`src/rtl/hex_scan_driver.sv`:
```
// Four-digit multiplexed hex driver for a common-anode 7-segment display.
// Frame-aligned shadow register keeps a digit scan from mixing old and new values.
module hex_scan_driver #(
    parameter int REFRESH_DIV = 100000
) (
    input  logic        clk,
    input  logic        rst,
    input  logic [15:0] value,
    input  logic        load,
    input  logic        blank_lz,
    input  logic        en,
    output logic [6:0]  seg,
    output logic [3:0]  an,
    output logic        frame_done
);

    localparam int            PW   = (REFRESH_DIV > 1) ? $clog2(REFRESH_DIV) : 1;
    localparam logic [PW-1:0] LAST = PW'(REFRESH_DIV - 1);

    logic [PW-1:0] presc_q;
    logic [1:0]    scan_idx_q;
    logic [15:0]   pending_q, shadow_q;
    logic [3:0]    an_q;
    logic [6:0]    seg_q;
    logic          frame_done_q;

    logic          tick;
    logic          boundary;
    logic [15:0]   pending_d;
    logic [15:0]   shadow_d;
    logic [15:0]   disp_word;
    logic [3:0]    nibble;
    logic [3:0]    upper_nz;
    logic          blank_dig;
    logic [6:0]    seg_d;

    function automatic logic [6:0] enc(input logic [3:0] n);
        logic [6:0] s;
        case (n)
            4'h0: s = 7'h3F;
            4'h1: s = 7'h06;
            4'h2: s = 7'h5B;
            4'h3: s = 7'h4F;
            4'h4: s = 7'h66;
            4'h5: s = 7'h6D;
            4'h6: s = 7'h7D;
            4'h7: s = 7'h07;
            4'h8: s = 7'h7F;
            4'h9: s = 7'h6F;
            4'hA: s = 7'h77;
            4'hB: s = 7'h7C;
            4'hC: s = 7'h39;
            4'hD: s = 7'h5E;
            4'hE: s = 7'h79;
            default: s = 7'h71;
        endcase
        return s;
    endfunction

    always_comb begin
        tick      = en && (presc_q == LAST);
        boundary  = tick && (scan_idx_q == 2'd0);
        pending_d = load ? value : pending_q;
        // A load landing on the frame-boundary tick bypasses straight into the shadow.
        disp_word = boundary ? pending_d : shadow_q;
        shadow_d  = boundary ? pending_d : shadow_q;

        case (scan_idx_q)
            2'd0:    nibble = disp_word[3:0];
            2'd1:    nibble = disp_word[7:4];
            2'd2:    nibble = disp_word[11:8];
            default: nibble = disp_word[15:12];
        endcase

        // upper_nz[k]: some nibble at position k or above is non-zero; digit 0 always shown.
        upper_nz[3] = |disp_word[15:12];
        upper_nz[2] = upper_nz[3] | (|disp_word[11:8]);
        upper_nz[1] = upper_nz[2] | (|disp_word[7:4]);
        upper_nz[0] = 1'b1;

        blank_dig = blank_lz && !upper_nz[scan_idx_q];
        seg_d     = blank_dig ? 7'h7F : ~enc(nibble);
    end

    always_ff @(posedge clk or posedge rst) begin
        if (rst) begin
            presc_q      <= '0;
            scan_idx_q   <= 2'd0;
            pending_q    <= 16'h0000;
            shadow_q     <= 16'h0000;
            an_q         <= 4'b1111;
            seg_q        <= 7'h7F;
            frame_done_q <= 1'b0;
        end else begin
            pending_q    <= pending_d;
            shadow_q     <= shadow_d;
            frame_done_q <= 1'b0;
            if (!en) begin
                presc_q    <= '0;
                scan_idx_q <= 2'd0;
                an_q       <= 4'b1111;
                seg_q      <= 7'h7F;
            end else begin
                presc_q <= tick ? '0 : presc_q + PW'(1);
                if (tick) begin
                    an_q         <= ~(4'b0001 << scan_idx_q);
                    seg_q        <= seg_d;
                    scan_idx_q   <= scan_idx_q + 2'd1;
                    frame_done_q <= (scan_idx_q == 2'd3);
                end
            end
        end
    end

    assign seg        = seg_q;
    assign an         = an_q;
    assign frame_done = frame_done_q;

endmodule
```
`config.mk`:
```
export PLATFORM = asap7
export DESIGN_NAME = hex_scan_driver
export DESIGN_NICKNAME = d
export VERILOG_FILES = /design/src/rtl/hex_scan_driver.sv
export SDC_FILE = /design/constraint.sdc
export NUM_CORES = 1
export LEC_CHECK = 0
export BUFFER_PORTS_ARGS = -buffer_cell BUFx2_ASAP7_75t_R
export CAP_MARGIN = 20
export CORE_ASPECT_RATIO = 1.2
export CORE_MARGIN = 1.5
export CORE_UTILIZATION = 50
export CORNER = WC
export CTS_CLUSTER_DIAMETER = 15
export DETAILED_ROUTE_END_ITERATION = 8
export GPL_TIMING_DRIVEN = 1
export PLACE_DENSITY = 0.71
export SYNTH_ARGS = -nofsm -noshare
export SYNTH_HDL_FRONTEND = slang
export SYNTH_SLANG_ARGS = --single-unit
export TNS_END_PERCENT = 20
```
`constraint.sdc`:
```
# times in ps, capacitances in fF
create_clock -name clk -period 740 [get_ports clk]
set_input_delay 111 -clock clk [delete_from_list [all_inputs] [get_ports clk]]
set_output_delay 111 -clock clk [all_outputs]
set_load 1 [all_outputs]
```
`asap7_excerpts/config.mk`:
```
# Excerpt of asap7/config.mk
# The design's config.mk overrides what is set with ?=.
export DONT_USE_CELLS          = *x1p*_ASAP7* *xp*_ASAP7*
export DONT_USE_CELLS          += SDF* ICG*
export IO_PLACER_H             ?= M4
export IO_PLACER_V             ?= M5
export MIN_ROUTING_LAYER       ?= M2
export MIN_CLK_ROUTING_LAYER   ?= M4
export MAX_ROUTING_LAYER       ?= M7
```
`asap7_excerpts/tech.lef`:
```
# Excerpt of asap7/lef/asap7_tech_1x_201209.lef
LAYER M2
  TYPE ROUTING ;
  DIRECTION HORIZONTAL ;
  WIDTH 0.018 ;
  PITCH 0.045 0.036 ;
END M2
LAYER M3
  TYPE ROUTING ;
  DIRECTION VERTICAL ;
  PITCH 0.036 ;
  WIDTH 0.018 ;
END M3
LAYER M4
  TYPE ROUTING ;
  DIRECTION HORIZONTAL ;
  PITCH 0.048 ;
  WIDTH 0.024 ;
END M4
LAYER M5
  TYPE ROUTING ;
  DIRECTION VERTICAL ;
  PITCH 0.048 ;
  WIDTH 0.024 ;
END M5
LAYER M6
  TYPE ROUTING ;
  DIRECTION HORIZONTAL ;
  PITCH 0.064 ;
  WIDTH 0.032 ;
END M6
LAYER M7
  TYPE ROUTING ;
  DIRECTION VERTICAL ;
  PITCH 0.064 ;
  WIDTH 0.032 ;
  TYPE ROUTING ;
  DIRECTION VERTICAL ;
END M7
# Excerpt of asap7/lef/asap7sc7p5t_28_R_1x_220121a.lef
SITE asap7sc7p5t
  CLASS CORE ;
  SIZE 0.054 BY 0.270 ;
END asap7sc7p5t
```
`asap7_excerpts/setRC.tcl`:
```
# Excerpt of asap7/setRC.tcl
# kohm/um and fF/um, for estimates until the routed wires are extracted.
set_layer_rc -layer M2 -resistance 4.62311E-02 -capacitance 1.84542E-01
set_layer_rc -layer M3 -resistance 3.63251E-02 -capacitance 1.53955E-01
set_layer_rc -layer M4 -resistance 2.03083E-02 -capacitance 1.89434E-01
set_layer_rc -layer M5 -resistance 1.93005E-02 -capacitance 1.71593E-01
set_layer_rc -layer M6 -resistance 1.18619E-02 -capacitance 1.76146E-01
set_layer_rc -layer M7 -resistance 1.25311E-02 -capacitance 1.47030E-01
set_wire_rc -signal -resistance 3.23151E-02 -capacitance 1.73323E-01
set_wire_rc -clock -resistance 5.13971E-02 -capacitance 1.44549E-01
```
`asap7_excerpts/cells.lib`:
```
/* An excerpt, not the whole library; the values are those that the flow read. It holds, for a
   selection of cell families, the type with the most total area after synthesis (run 1). Some cells
   of the worst setup path after layout (run 1) are included. Delay tables are given for some arcs
   of that path. Where several tables fit an arc's edges, the slowest sets its delay; tables that
   set no delay on this path are left out. The other tables are samples, cut to their first index
   points. All files have the units and conditions of the first. Everything else is left out. */
/* asap7/lib/NLDM/asap7sc7p5t_OA_RVT_SS_nldm_211120.lib.gz */
library (asap7sc7p5t_OA_RVT_SS_nldm_211120) {
  delay_model : table_lookup;
  capacitive_load_unit (1,ff);
  leakage_power_unit : "1pW";
  time_unit : "1ps";
  voltage_unit : "1V";
  input_threshold_pct_fall : 50;
  input_threshold_pct_rise : 50;
  nom_temperature : 100;
  nom_voltage : 0.63;
  output_threshold_pct_fall : 50;
  output_threshold_pct_rise : 50;
  slew_lower_threshold_pct_fall : 10;
  slew_lower_threshold_pct_rise : 10;
  slew_upper_threshold_pct_fall : 90;
  slew_upper_threshold_pct_rise : 90;
  operating_conditions (PVT_0P63V_100C) {
    process : 1;
    temperature : 100;
    voltage : 0.63;
  }
  lu_table_template (delay_template_7x7_x1) {
    variable_1 : input_net_transition;
    variable_2 : total_output_net_capacitance;
  }
  cell (OA22x2_ASAP7_75t_R) {
    area : 0.1458;
    pin (Y) {
      direction : output;
      function : "(A1 * B1) + (A1 * B2) + (A2 * B1) + (A2 * B2)";
      max_capacitance : 92.16;
      timing () {
        related_pin : "B2";
        timing_sense : positive_unate;
        timing_type : combinational;
        when : "(A1 * !A2 * !B1)";
        cell_rise (delay_template_7x7_x1) {
          index_1 ("5, 10, 20, 40, 80, 160, 320");
          index_2 ("1.44, 2.88, 5.76, 11.52, 23.04, 46.08, 92.16");
          values ( \
            "31.4648, 37.2901, 47.4062, 66.3334, 103.412, 177.211, 324.561", \
            "32.8616, 38.6748, 48.8001, 67.7337, 104.819, 178.62, 325.973", \
            "35.4772, 41.279, 51.4133, 70.3485, 107.433, 181.237, 328.582", \
            "40.4929, 46.2684, 56.389, 75.285, 112.381, 186.24, 333.597", \
            "48.5959, 54.5638, 64.8224, 83.8549, 120.969, 194.771, 342.141", \
            "60.5253, 66.7739, 77.3063, 96.4259, 133.975, 207.539, 354.907", \
            "77.0995, 83.9016, 94.9989, 114.375, 151.663, 225.798, 373.106" \
          );
        }
      }
    }
    pin (A1) {
      direction : input;
      capacitance : 0.505509;
    }
    pin (A2) {
      direction : input;
      capacitance : 0.543659;
    }
    pin (B1) {
      direction : input;
      capacitance : 0.46075;
    }
    pin (B2) {
      direction : input;
      capacitance : 0.51334;
    }
  }
  cell (OA31x2_ASAP7_75t_R) {
    area : 0.2187;
    leakage_power () {
      value : 2575.97;
    }
    pin (Y) {
      direction : output;
      function : "(A1 * B1) + (A2 * B1) + (A3 * B1)";
      max_capacitance : 92.16;
    }
    pin (A1) {
      direction : input;
      capacitance : 0.82115;
    }
    pin (A2) {
      direction : input;
      capacitance : 0.825409;
    }
    pin (A3) {
      direction : input;
      capacitance : 1.00409;
    }
    pin (B1) {
      direction : input;
      capacitance : 0.466158;
    }
  }
}
/* asap7/lib/NLDM/asap7sc7p5t_SEQ_RVT_SS_nldm_220123.lib */
library (asap7sc7p5t_SEQ_RVT_SS_nldm_220123) {
  lu_table_template (delay_template_7x7) {
    variable_1 : input_net_transition;
    variable_2 : total_output_net_capacitance;
  }
  power_lut_template (passive_power_template_7x1) {
    variable_1 : input_transition_time;
  }
  cell (DFFASRHQNx1_ASAP7_75t_R) {
    area : 0.37908;
    leakage_power () {
      value : 4004.39;
    }
    pin (QN) {
      direction : output;
      function : "IQN";
      max_capacitance : 46.08;
      timing () {
        related_pin : "CLK";
        timing_sense : non_unate;
        timing_type : rising_edge;
        cell_fall (delay_template_7x7) {
          index_1 ("5, 10, 20, 40, 80, 160, 320");
          index_2 ("0.72, 1.44, 2.88, 5.76, 11.52, 23.04, 46.08");
          values ( \
            "80.3453, 89.6984, 103.894, 124.444, 157.11, 215.258, 327.35", \
            "82.1774, 91.5516, 105.75, 126.286, 158.988, 217.08, 329.112", \
            "85.879, 95.2297, 109.433, 129.978, 162.66, 220.817, 332.963", \
            "92.7843, 102.134, 116.347, 136.878, 169.595, 227.733, 339.94", \
            "103.8, 113.186, 127.4, 147.952, 180.674, 238.76, 350.848", \
            "119.48, 128.851, 143.06, 163.615, 196.357, 254.443, 366.515", \
            "141.763, 151.05, 165.217, 185.76, 218.484, 276.574, 388.898" \
          );
        }
      }
    }
    pin (CLK) {
      direction : input;
      capacitance : 0.433982;
      internal_power () {
        when : "(!D * !RESETN * !SETN * !QN)";
        rise_power (passive_power_template_7x1) {
          index_1 ("5, 10");
          values ( \
            "0.212268, 0.210696" \
          );
        }
      }
    }
    pin (D) {
      direction : input;
      capacitance : 0.527811;
    }
    pin (RESETN) {
      direction : input;
      capacitance : 0.704025;
    }
    pin (SETN) {
      direction : input;
      capacitance : 1.02641;
    }
    ff (IQN,IQNN) {
      clear : "!SETN";
      clocked_on : "CLK";
      next_state : "!D";
      preset : "!RESETN";
    }
  }
}
/* asap7/lib/NLDM/asap7sc7p5t_SIMPLE_RVT_SS_nldm_211120.lib.gz */
library (asap7sc7p5t_SIMPLE_RVT_SS_nldm_211120) {
  lu_table_template (delay_template_7x7_x1) {
    variable_1 : input_net_transition;
    variable_2 : total_output_net_capacitance;
  }
  power_lut_template (power_template_7x7_x1) {
    variable_1 : input_transition_time;
    variable_2 : total_output_net_capacitance;
  }
  cell (AND3x1_ASAP7_75t_R) {
    area : 0.08748;
    leakage_power () {
      value : 1507.8;
    }
    pin (Y) {
      direction : output;
      function : "(A * B * C)";
      max_capacitance : 46.08;
    }
    pin (A) {
      direction : input;
      capacitance : 0.548668;
    }
    pin (B) {
      direction : input;
      capacitance : 0.511133;
    }
    pin (C) {
      direction : input;
      capacitance : 0.510343;
    }
  }
  cell (NAND2x1_ASAP7_75t_R) {
    area : 0.08748;
    leakage_power () {
      value : 1019.9;
    }
    pin (Y) {
      direction : output;
      function : "(!A) + (!B)";
      max_capacitance : 46.08;
      internal_power () {
        related_pin : "B";
        rise_power (power_template_7x7_x1) {
          index_1 ("5, 10, 20");
          index_2 ("0.72, 1.44, 2.88");
          values ( \
            "0.154834, 0.159677, 0.1632", \
            "0.148475, 0.154539, 0.158739", \
            "0.143537, 0.146808, 0.152931" \
          );
        }
      }
    }
    pin (A) {
      direction : input;
      capacitance : 0.924899;
    }
    pin (B) {
      direction : input;
      capacitance : 0.924444;
    }
  }
  cell (OR5x1_ASAP7_75t_R) {
    area : 0.11664;
    pin (Y) {
      direction : output;
      function : "(A) + (B) + (C) + (D) + (E)";
      max_capacitance : 46.08;
      timing () {
        related_pin : "C";
        timing_sense : positive_unate;
        timing_type : combinational;
        cell_fall (delay_template_7x7_x1) {
          index_1 ("5, 10, 20, 40, 80, 160, 320");
          index_2 ("0.72, 1.44, 2.88, 5.76, 11.52, 23.04, 46.08");
          values ( \
            "67.2311, 74.3255, 85.5181, 103.583, 134.48, 191.606, 303.324", \
            "68.2751, 75.3588, 86.5638, 104.606, 135.54, 192.641, 304.344", \
            "70.1291, 77.1945, 88.3659, 106.487, 137.389, 194.478, 306.2", \
            "73.5133, 80.5999, 91.7795, 109.844, 140.758, 197.896, 309.604", \
            "80.0134, 87.1486, 98.3086, 116.329, 147.309, 204.452, 316.158", \
            "89.2119, 96.6654, 108.36, 126.848, 158.507, 215.865, 327.598", \
            "103.04, 110.902, 123.088, 142.452, 174.522, 232.659, 344.902" \
          );
        }
      }
    }
    pin (A) {
      direction : input;
      capacitance : 0.483058;
    }
    pin (B) {
      direction : input;
      capacitance : 0.434739;
    }
    pin (C) {
      direction : input;
      capacitance : 0.433194;
    }
    pin (D) {
      direction : input;
      capacitance : 0.434474;
    }
    pin (E) {
      direction : input;
      capacitance : 0.47167;
    }
  }
}
```
; ---- Use of the excerpt's cells after synthesis (run 1)
[synth_cells_by_type]
columns = cell_type, count, area_um2
row1 = DFFASRHQNx1, 63, 23.882
row2 = NAND2x1, 30, 2.624
row3 = OA31x2, 12, 2.624
row4 = AND3x1, 29, 2.537
row5 = OA22x2, 5, 0.729
row6 = OR5x1, 5, 0.583
row7 = other types (28), 179, 16.519
row8 = total, 323, 49.499

; ---- Cell delays on the worst setup path of the routed design (run 1)
; With extracted wires. A load is pins plus wire; the timer also models wire resistance, so a delay can differ from the table's value at that load.
[layout_path_start]
path_kind = reg-to-reg
launch_clock_arrival_ps = 92.6
[layout_path_arcs]
columns = cell_type, arc, edge_in_out, wire_delay_in_ps, input_slew_ps, fanout, load_cap_fF, arc_delay_ps, out_arrival_ps
row1 = DFFASRHQNx1, CLK to QN, rise to fall, 0.0, 44.0, 3, 2.51, 113.7, 206.3
row2 = OR5x1, C to Y, fall to fall, 0.2, 56.9, 2, 1.18, 80.8, 287.3
row3 = OR5x1, E to Y, fall to fall, 0.1, 31.1, 11, 10.05, 134.0, 421.4
row4 = BUFx2, A to Y, fall to fall, 1.6, 125.4, 5, 4.15, 68.1, 491.1
row5 = OR4x1, B to Y, fall to fall, 0.3, 32.8, 2, 1.21, 63.0, 554.4
row6 = OA21x2, B to Y, fall to fall, 0.1, 28.7, 2, 1.54, 33.7, 588.2
row7 = NAND2x1, A to Y, fall to rise, 0.1, 19.6, 9, 5.59, 51.4, 639.7
row8 = AND4x1, D to Y, rise to rise, 1.0, 93.8, 1, 0.66, 56.0, 696.7
row9 = AO221x1, C to Y, rise to rise, 0.1, 23.9, 1, 0.61, 31.3, 728.1
row10 = OA22x2, B2 to Y, rise to rise, 0.0, 21.5, 1, 0.61, 32.5, 760.6
[layout_path_end]
t_arrival_ps = 760.7
required_time_ps = 806.8
setup_slack_ps = 46.2

==> impl_metrics.csv, run 1 <==
group,metric,value,unit
synthesis,synth_xor_xnor_area_share,2.27,%
layout,diodes,0,
detailed_routing,drtIter0Drc,91,
synthesis,ys.flop_type,"DFFASRHQNx1",
synthesis,yosys.area_share.adder,0.265,%
sta,slew_headroom,33.5,%
placement,io_buffers,32,
sta,fin_hold_ws,41.9,ps
layout,multiInputGateArea,22.4,um2
layout,nFillCells,519,
synthesis,synthSimpleGateAreaFrac,22.4,%
critical_path,worst_ep_arrival_time,761,ps
clock_network,clockRootBuffer,"BUFx2",
sta,slew_violations,0,
power,power,127,uW
layout,area_growth,17.0,%
critical_path,cp-startpoint,"presc_q[2]",
sta,finalSetupViolations,0,
layout,ff_latch_area,23.9,um2
job,cap_violations,0,
synthesis,netlist_area,49.5,um2
layout,final_cell_mix,"63 x DFFASRHQNx1, 63 x TIEHIx1, 57 x BUFx2",
hold_path,hold_path_class,"in2reg",
power,p_sw_share,28.8,%
power,powerDensity,2190,nW/um2
power,p_sw,36.5,uW
power,peakVddDrop,0.740,mV
synthesis,ys_types,34,
die,die_h,13.9,um
clock_network,cts_buffer_depth,2,
sta,worst_slack,46.2,ps
critical_path,cp_max_fo,11,
clock_network,h-tree-depth,3,
layout,finalNetCount,446,
clock_network,cts_tree,"done",
die,start_util,52.1,%
power,pwr-share-clk,42.3,%
placement,place_area,56.4,um2
sta,rsz0062_at_grt,"no",
global_routing,grt_pass1_wl,1.45,mm
synthesis,syn_area_per_cell,0.153,um2
synthesis,synth_compound_area_share,20.2,%
critical_path,worstReg2RegStart,"presc_q[2]",
die,dieArea,168,um2
synthesis,synthCells,323,
critical_path,cp-end-kind,"flip-flop",
clock_network,clk_pin_slew,48,ps
synthesis,synth_comb_area_leader,"simple AND/OR/NAND/NOR gates",
sta,period_needed,694,ps
die,ios,33,
clock_network,cts_setup_buffers,0,
clock_network,clock-sinks,63,
clock_network,numCtsBuffers,9,
outcome,status,"finished, final reports clean",
sta,max_freq,1440,MHz
clock_network,clk_latency,95,ps
synthesis,async_flop_share,100,%
global_routing,grt_overflow,0,
sta,worst_pin_slew,213,ps
sta,tns,0,ps
clock_network,cts_hold_buf,0,
synthesis,ys_seq_elements,63,
placement,dp_hpwl,665,um
critical_path,startpoint_type,"flip-flop",
sta,final.setup_skew,9.01,ps
global_routing,grtUsageTotal,6.53,%
detailed_routing,wirelength,870,um
sta,finalHoldViolCount,0,
synthesis,ys_seq_area_share,48.2,%
global_routing,grt_pass1_vias,2985,
die,die_w,12.1,um
global_routing,grt_max_degree,44,
detailed_routing,routedWlPerCell,1.71,um
hold_path,hp-start,"value[1]",
clock_network,post_cts_resized,0,
power,p_seq_share,47.5,%
placement,gp_congestion,0.534,
sta,finalCritPeriodShare,93.8,%
detailed_routing,ant_nets,0,
layout,final_area,57.9,um2
die,rows,39,
power,p_leak,0.580,uW
die,fp.coreArea,95.0,um2
power,p_int,89.8,uW
power,combPwrFrac,10.3,%
synthesis,synth_warnings,1,
detailed_routing,first_pass_iters,3,
detailed_routing,dr_total_vias,3236,
detailed_routing,via_per_inst,6.37,
critical_path,crit_type,"reg2reg",
critical_path,required,807,ps
detailed_routing,drc,0,
placement,dpl_worst_slack,55.2,ps
layout,drive_gt1_share,29.8,%
metrics by stage:
| stage | std cells | util [%] |
|---|---|---|
| 3_5_place_dp | 492 | 59.3 |
| 4_1_cts | 508 | 61.0 |
| 3_3_place_gp | 492 | 59.3 |
| 6_report | 508 | 61.0 |
| 2_1_floorplan | 385 | - |
| 5_1_grt | 508 | 61.0 |
kinds of logic after synthesis:
logic type,count (synthesis)
adders and majority gates,1
AOI/OAI and AO/OA,77
other,1
and+or+nand+nor,119
buffers and inverters,55
xor gates and xnor gates,7
DFF,63
synth_stat cells (2+ instances only):
cell type,count,area share [%]
NOR2x1,10,1.8
OR4x1,7,1.4
XNOR2x2,3,0.97
AND3x1,29,5.1
OR5x1,5,1.2
AOI21x1,18,4.2
XOR2x2,4,1.3
OR2x2,6,1.1
AO21x1,13,2.3
NAND2x1,30,5.3
OAI21x1,5,1.2
AND2x2,16,2.8
INVx1,38,3.4
AO32x1,2,0.47
OA21x2,15,3.1
OA22x2,5,1.5
OR3x1,11,1.9
NOR3x1,2,0.65
AO221x1,3,0.88
OA31x2,12,5.3
AOI211x1,2,0.71
BUFx2,13,1.9
DFFASRHQNx1,63,48
final timing paths:
check	to	slack, ps	cells past startpoint
worst max-delay path	seg[0]	46	9
worst min-delay path	pending_q[1]	42	2
worst max register to register	seg[0]	46	9
worst min register to register	an[3]	83	1
max in group asynchronous	pending_q[9]	497	3
min in group asynchronous	presc_q[3]	59	2
power groups by stage:
stage | Clock [uW] | Combinational, uW | Sequential, uW
2_1_floorplan | 0 | 9.90 | 62.3
3_3_place_gp | 0 | 12.8 | 62.1
3_5_place_dp | 0 | 12.9 | 62.1
4_1_cts | 54.3 | 13.0 | 60.2
5_1_grt | 57.5 | 13.9 | 60.3
6_report | 53.7 | 13.0 | 60.2
layout make-up:
class | count | area share (%)
Tie cell | 63 | 4.76
Tap cell | 78 | 3.93
Clock inverter | 1 | 0.151
Sequential cell | 63 | 41.2
Inverter | 38 | 2.92
Clock buffer | 15 | 2.57
Multi-Input combinational cell | 204 | 38.6
Timing Repair Buffer | 46 | 5.86
routing by layer:
layer,share of wire (%),routed length [um],GRT usage [%],up-vias
M1,-,-,-,1239
M2,39,335,15.2,1806
M3,50,436,12.5,165
M4,8.5,74,2.22,26
M5,2.8,24,2.27,0
M6,0,0,0,0
M7,0,0,0,-
state kept, by name, summed over array words and instances (netlist names):
register / count
an: 4
frame_done: 1
pending_q: 16
presc_q: 17
scan_idx_q: 2
seg: 7
shadow_q: 16
worst max-delay path, cell delays in order, from the launching register on:
cell and delay, ps:
DFFASRHQNx1 114, OR5x1 81, OR5x1 134, BUFx2 68
OR4x1 63, OA21x2 34, NAND2x1 51, AND4x1 56
AO221x1 31, OA22x2 33
Note: power is estimated with default switching activity, not from simulation.
==> inputs of run 2 (changes only) <==
==> constraint.sdc (replaced) <==
# times in ps, capacitances in fF
create_clock -name clk -period 830 [get_ports clk]
set_input_delay 124.5 -clock clk [delete_from_list [all_inputs] [get_ports clk]]
set_output_delay 124.5 -clock clk [all_outputs]
set_load 1 [all_outputs]
==> run 2 against run 1 <==
  * Clock power is 25% lower
  * Non-clock buffer count shrank 8
  * First-iteration DRC count grew 1.1%
  * Highest routed layer unchanged
  * Critical path type unchanged
  * Combinational power shrank 13%
  * Via count down 1.9%
  * Power shrank 17%
  * Worst setup slack gained 53 ps
  * Largest cell class unchanged
==> impl_metrics.csv, run 2 (same netlist as run 1, synthesis figures left out) <==
group,metric,value,unit
layout,nFillCells,498,
die,die_h,13.9,um
layout,final_cell_mix,"63 x DFFASRHQNx1, 63 x TIEHIx1, 47 x BUFx2",
detailed_routing,ant_nets,0,
global_routing,grt_pass1_wl,1.41,mm
clock_network,numCtsBuffers,9,
sta,finalCritPeriodShare,88.0,%
job,cap_violations,0,
layout,area_growth,15.1,%
critical_path,cp-end-kind,"flip-flop",
clock_network,clk_latency,96,ps
critical_path,required,899,ps
global_routing,grt_pass1_vias,2935,
clock_network,cts_setup_buffers,0,
clock_network,cts_hold_buf,0,
global_routing,grt_max_degree,44,
placement,gp_congestion,0.528,
die,rows,39,
global_routing,grtUsageTotal,6.37,%
layout,largest_reg_flops,17,
critical_path,crit_type,"reg2reg",
clock_network,post_cts_resized,0,
sta,slew_violations,0,
die,die_w,12.1,um
sta,period_needed,731,ps
die,dieArea,168,um2
detailed_routing,drtIter0Drc,92,
outcome,status,"finished, final reports clean",
critical_path,worst_ep_arrival_time,800,ps
die,ios,33,
layout,drive_gt1_share,28.1,%
die,start_util,52.1,%
sta,worst_pin_slew,225,ps
sta,tns,0,ps
detailed_routing,routedWlPerCell,1.70,um
sta,slew_headroom,29.7,%
clock_network,cts_buffer_depth,2,
die,fp.coreArea,95.0,um2
layout,finalNetCount,438,
power,powerDensity,1850,nW/um2
clock_network,clock-sinks,63,
sta,finalSetupViolations,0,
sta,rsz0062_at_grt,"no",
sta,final.setup_skew,8.99,ps
detailed_routing,via_per_inst,6.38,
sta,finalHoldViolCount,0,
clock_network,clockRootBuffer,"BUFx2",
sta,worst_slack,99.2,ps
detailed_routing,first_pass_iters,2,
critical_path,cp_max_fo,19,
detailed_routing,drc,0,
layout,largest-register,"presc_q",
clock_network,clk_pin_slew,48,ps
sta,fin_hold_ws,57.0,ps
hold_path,hold_path_class,"in2reg",
placement,dpl_worst_slack,113,ps
global_routing,grt_overflow,0,
power,peakVddDrop,0.655,mV
layout,top_regs,"presc_q (17), pending_q (16), shadow_q (16)",
detailed_routing,wirelength,849,um
critical_path,startpoint_type,"flip-flop",
placement,io_buffers,32,
placement,dp_hpwl,642,um
detailed_routing,dr_total_vias,3175,
power,p_leak,0.559,uW
clock_network,h-tree-depth,3,
clock_network,cts_tree,"done",
layout,diodes,0,
power,power,105,uW
sta,max_freq,1370,MHz
run 2: area by class of cell:
class	instances	area, um2	share of cell area, %
sequential	63	23.9	41.9
multi-input combinational	204	22.4	39.2
timing repair buffer	38	2.77	4.86
tie	63	2.76	4.84
tap	78	2.27	3.99
inverter	38	1.69	2.97
clock buffer	11	1.01	1.77
clock inverter	3	0.233	0.410
run 2: through the flow:
stage	area, um2	utilization (%)	instances
2_1_floorplan	52.2	-	385
3_3_place_gp	55.7	58.7	484
3_5_place_dp	55.7	58.7	484
4_1_cts	57.0	60.0	498
5_1_grt	57.0	60.0	498
6_report	57.0	60.0	498
run 2: critical path, stage by stage, from the launching register on:
cell and delay [ps]:
DFFASRHQNx1 125, OR5x1 95, OR5x1 98, BUFx2 79, OR4x1 75, OA21x2 34, NAND2x1 57, AND3x1 57
AO221x1 43, OA22x2 32
run 2: path summary, 6_finish.rpt:
path	start	end	slack, ps	cells after the start
min	value[8]	pending_q[8]	57	3
min in group asynchronous	rst	presc_q[13]	71	2
min reg2reg	an[3]	an[3]	82	1
max reg2reg	presc_q[0]	seg[0]	99	9
max	presc_q[0]	seg[0]	99	9
max in group asynchronous	rst	pending_q[8]	576	3
run 2: power breakdown:
part           switching, uW  internal, uW
Combinational           7.29          3.60
Clock                   24.2          16.1
Sequential             0.924          52.8
run 2: routing by layer:
metal | routed length, um | part of all wire [%] | track usage (%) | up-vias
M1 | - | - | - | 1221
M2 | 326 | 38 | 14.1 | 1770
M3 | 418 | 49 | 12.3 | 159
M4 | 76 | 9.0 | 2.55 | 25
M5 | 28 | 3.3 | 2.43 | 0
M6 | 0 | 0 | 0 | 0
M7 | 0 | 0 | 0 | -
==> inputs of run 3 (changes only) <==
--- a/config.mk
+++ b/config.mk
@@ -14,6 +14,7 @@
 export CTS_CLUSTER_DIAMETER = 15
 export DETAILED_ROUTE_END_ITERATION = 8
 export GPL_TIMING_DRIVEN = 1
+export MAX_ROUTING_LAYER = M5
 export PLACE_DENSITY = 0.71
 export SYNTH_ARGS = -nofsm -noshare
 export SYNTH_HDL_FRONTEND = slang
==> run 3 against run 2 <==
  * Sequential share of layout area down 0.36 points
  * Global-route usage is 2.2 points higher
  * Maximum frequency fell by 0.50%
  * First-iteration DRC count grew 24%
  * Clock skew decreased by 0.49 ps
  * Sequential power about the same
  * Power grew 10%
  * Critical path depth is the same
  * Utilization increased by 0.52 points
  * Die area unchanged
  * Worst setup slack got worse by 3.7 ps
  * Cell area rose by 0.87%
  * Critical endpoint unchanged
  * Largest cell class unchanged
  * Largest power group unchanged
==> impl_metrics.csv, run 3 (same netlist as run 1, synthesis figures left out) <==
group,metric,value,unit
clock_network,h-tree-depth,3,
clock_network,cts_hold_buf,0,
power,peakVddDrop,0.742,mV
sta,slew_violations,0,
global_routing,grt_pass1_wl,1.44,mm
hold_path,hold_path_depth,3,
sta,max_freq,1360,MHz
global_routing,grt_max_degree,44,
global_routing,grt_pass1_vias,3047,
die,start_util,52.1,%
detailed_routing,routedWlPerCell,1.72,um
critical_path,crit_chain,"OR5x1 -> OR5x1 -> BUFx2 -> OR4x1 -> OA21x2 -> NAND2x1 -> AND3x1 -> AO221x1 -> OA22x2",
critical_path,cp-end-kind,"flip-flop",
critical_path,cp_common_cell,"OR5x1",
placement,dpl_worst_slack,112,ps
placement,dp_hpwl,646,um
power,combPwrFrac,9.7,%
die,ios,33,
critical_path,crit_type,"reg2reg",
power,p_sw_share,27.8,%
detailed_routing,drtIter0Drc,114,
clock_network,post_cts_resized,0,
layout,diodes,0,
layout,finalNetCount,438,
clock_network,numCtsBuffers,9,
sta,rsz0062_at_grt,"no",
layout,largest_reg_flops,17,
sta,worst_pin_slew,223,ps
sta,finalSetupViolations,0,
critical_path,path_depth,9,
clock_network,clock-sinks,63,
detailed_routing,ant_nets,0,
critical_path,required,898,ps
detailed_routing,drc,0,
sta,period_needed,734,ps
clock_network,clk_latency,97,ps
sta,finalCritPeriodShare,88.5,%
detailed_routing,dr_wl_m3,427,um
power,pwr-share-clk,44.1,%
critical_path,startpoint_type,"flip-flop",
power,p_leak,0.569,uW
sta,finalHoldViolCount,0,
critical_path,cp_slowest_stage_delay,124,ps
placement,io_buffers,32,
clock_network,cts_buffer_depth,2,
clock_network,clockRootBuffer,"BUFx2",
layout,final_cell_mix,"63 x DFFASRHQNx1, 63 x TIEHIx1, 48 x BUFx2",
sta,worst_slack,95.5,ps
global_routing,grt_overflow,0,
critical_path,crit_slowest_cell,"DFFASRHQNx1",
power,p_seq_share,46.3,%
job,cap_violations,0,
outcome,status,"finished, final reports clean",
die,fp.coreArea,95.0,um2
placement,gp_congestion,0.573,
power,p_sw,32.4,uW
layout,top_regs,"presc_q (17), pending_q (16), shadow_q (16)",
critical_path,cp_max_fo,19,
global_routing,grtUsageTotal,8.55,%
die,die_h,13.9,um
detailed_routing,first_pass_iters,2,
power,p_int,83.5,uW
detailed_routing,wirelength,861,um
detailed_routing,dr_total_vias,3239,
layout,largest-register,"presc_q",
critical_path,worst-path-buf-inv,1,
critical_path,worstRegToRegCells,9,
die,dieArea,168,um2
detailed_routing,wl_m2,341,um
layout,drive_gt1_share,28.4,%
sta,tns,0,ps
clock_network,cts_setup_buffers,0,
detailed_routing,wl_m4,62,um
sta,final.setup_skew,8.50,ps
hold_path,hold_path_class,"in2reg",
layout,area_growth,16.1,%
clock_network,clk_pin_slew,48,ps
critical_path,worst_ep_arrival_time,803,ps
sta,slew_headroom,30.4,%
power,powerDensity,2030,nW/um2
detailed_routing,via_per_inst,6.48,
critical_path,crit_family,"simple AND/OR/NAND/NOR gates",
die,rows,39,
die,die_w,12.1,um
clock_network,cts_tree,"done",
run 3: cell types whose count changed in the layout (fill, tap and decap cells not counted), sizes merged:
cell / before / now
INV: 41 / 39
BUF: 49 / 53
run 3: worst reg2reg max path, stage by stage (launching register included):
cell and delay [ps]:
DFFASRHQNx1 124, OR5x1 95, OR5x1 100, BUFx2 81, OR4x1 80, OA21x2 34
NAND2x1 58, AND3x1 59, AO221x1 43, OA22x2 32
run 3: stage by stage:
stage | utilization [%] | hold slack (ps) | instances | area [um2] | total power, uW
6_report | 60.5 | 55.9 | 500 | 57.5 | 116
5_1_grt | 60.5 | 45.1 | 500 | 57.5 | 120
4_1_cts | 60.5 | 52.6 | 500 | 57.5 | 117
3_5_place_dp | 58.7 | 84.5 | 484 | 55.7 | 66.8
3_3_place_gp | 58.7 | 84.1 | 484 | 55.7 | 66.6
2_1_floorplan | - | 80.4 | 385 | 52.2 | 64.4
run 3: routing by layer:
| metal | part of all wire, % | global-route usage (%) |
|---|---|---|
| M7 | 0 | - |
| M2 | 40 | 14.8 |
| M3 | 50 | 12.6 |
| M4 | 7.2 | 2.39 |
| M6 | 0 | - |
| M5 | 3.3 | 2.43 |
run 3: cell type report:
| type | count | area, um2 |
|---|---|---|
| inverters | 38 | 1.69 |
| repair buffers | 38 | 2.77 |
| clock buffers | 15 | 1.66 |
| well taps | 78 | 2.27 |
| flip-flops and latches | 63 | 23.9 |
| fillers | 508 | 37.5 |
| tie cells | 63 | 2.76 |
| multi-input cells | 204 | 22.4 |
| clock inverters | 1 | 0.0729 |
run 3: worst paths after layout:
| kind | start | end | slack [ps] |
|---|---|---|---|
| worst max-delay path | presc_q[0] | seg[0] | 96 |
| min in group asynchronous | rst | presc_q[12] | 70 |
| max in group asynchronous | rst | shadow_q[8] | 575 |
| worst max register to register | presc_q[0] | seg[0] | 96 |
| worst min register to register | seg[1] | seg[1] | 84 |
| worst min-delay path | value[11] | pending_q[11] | 56 |
run 3: power by group through the flow:
stage          combinational (uW)  sequential [uW]  clock (uW)
6_report                     11.3             53.9        51.3
5_1_grt                      12.1             54.0        54.4
4_1_cts                      11.2             53.9        51.9
3_5_place_dp                 11.2             55.5           0
3_3_place_gp                 11.1             55.5           0
2_1_floorplan                8.87             55.6           0
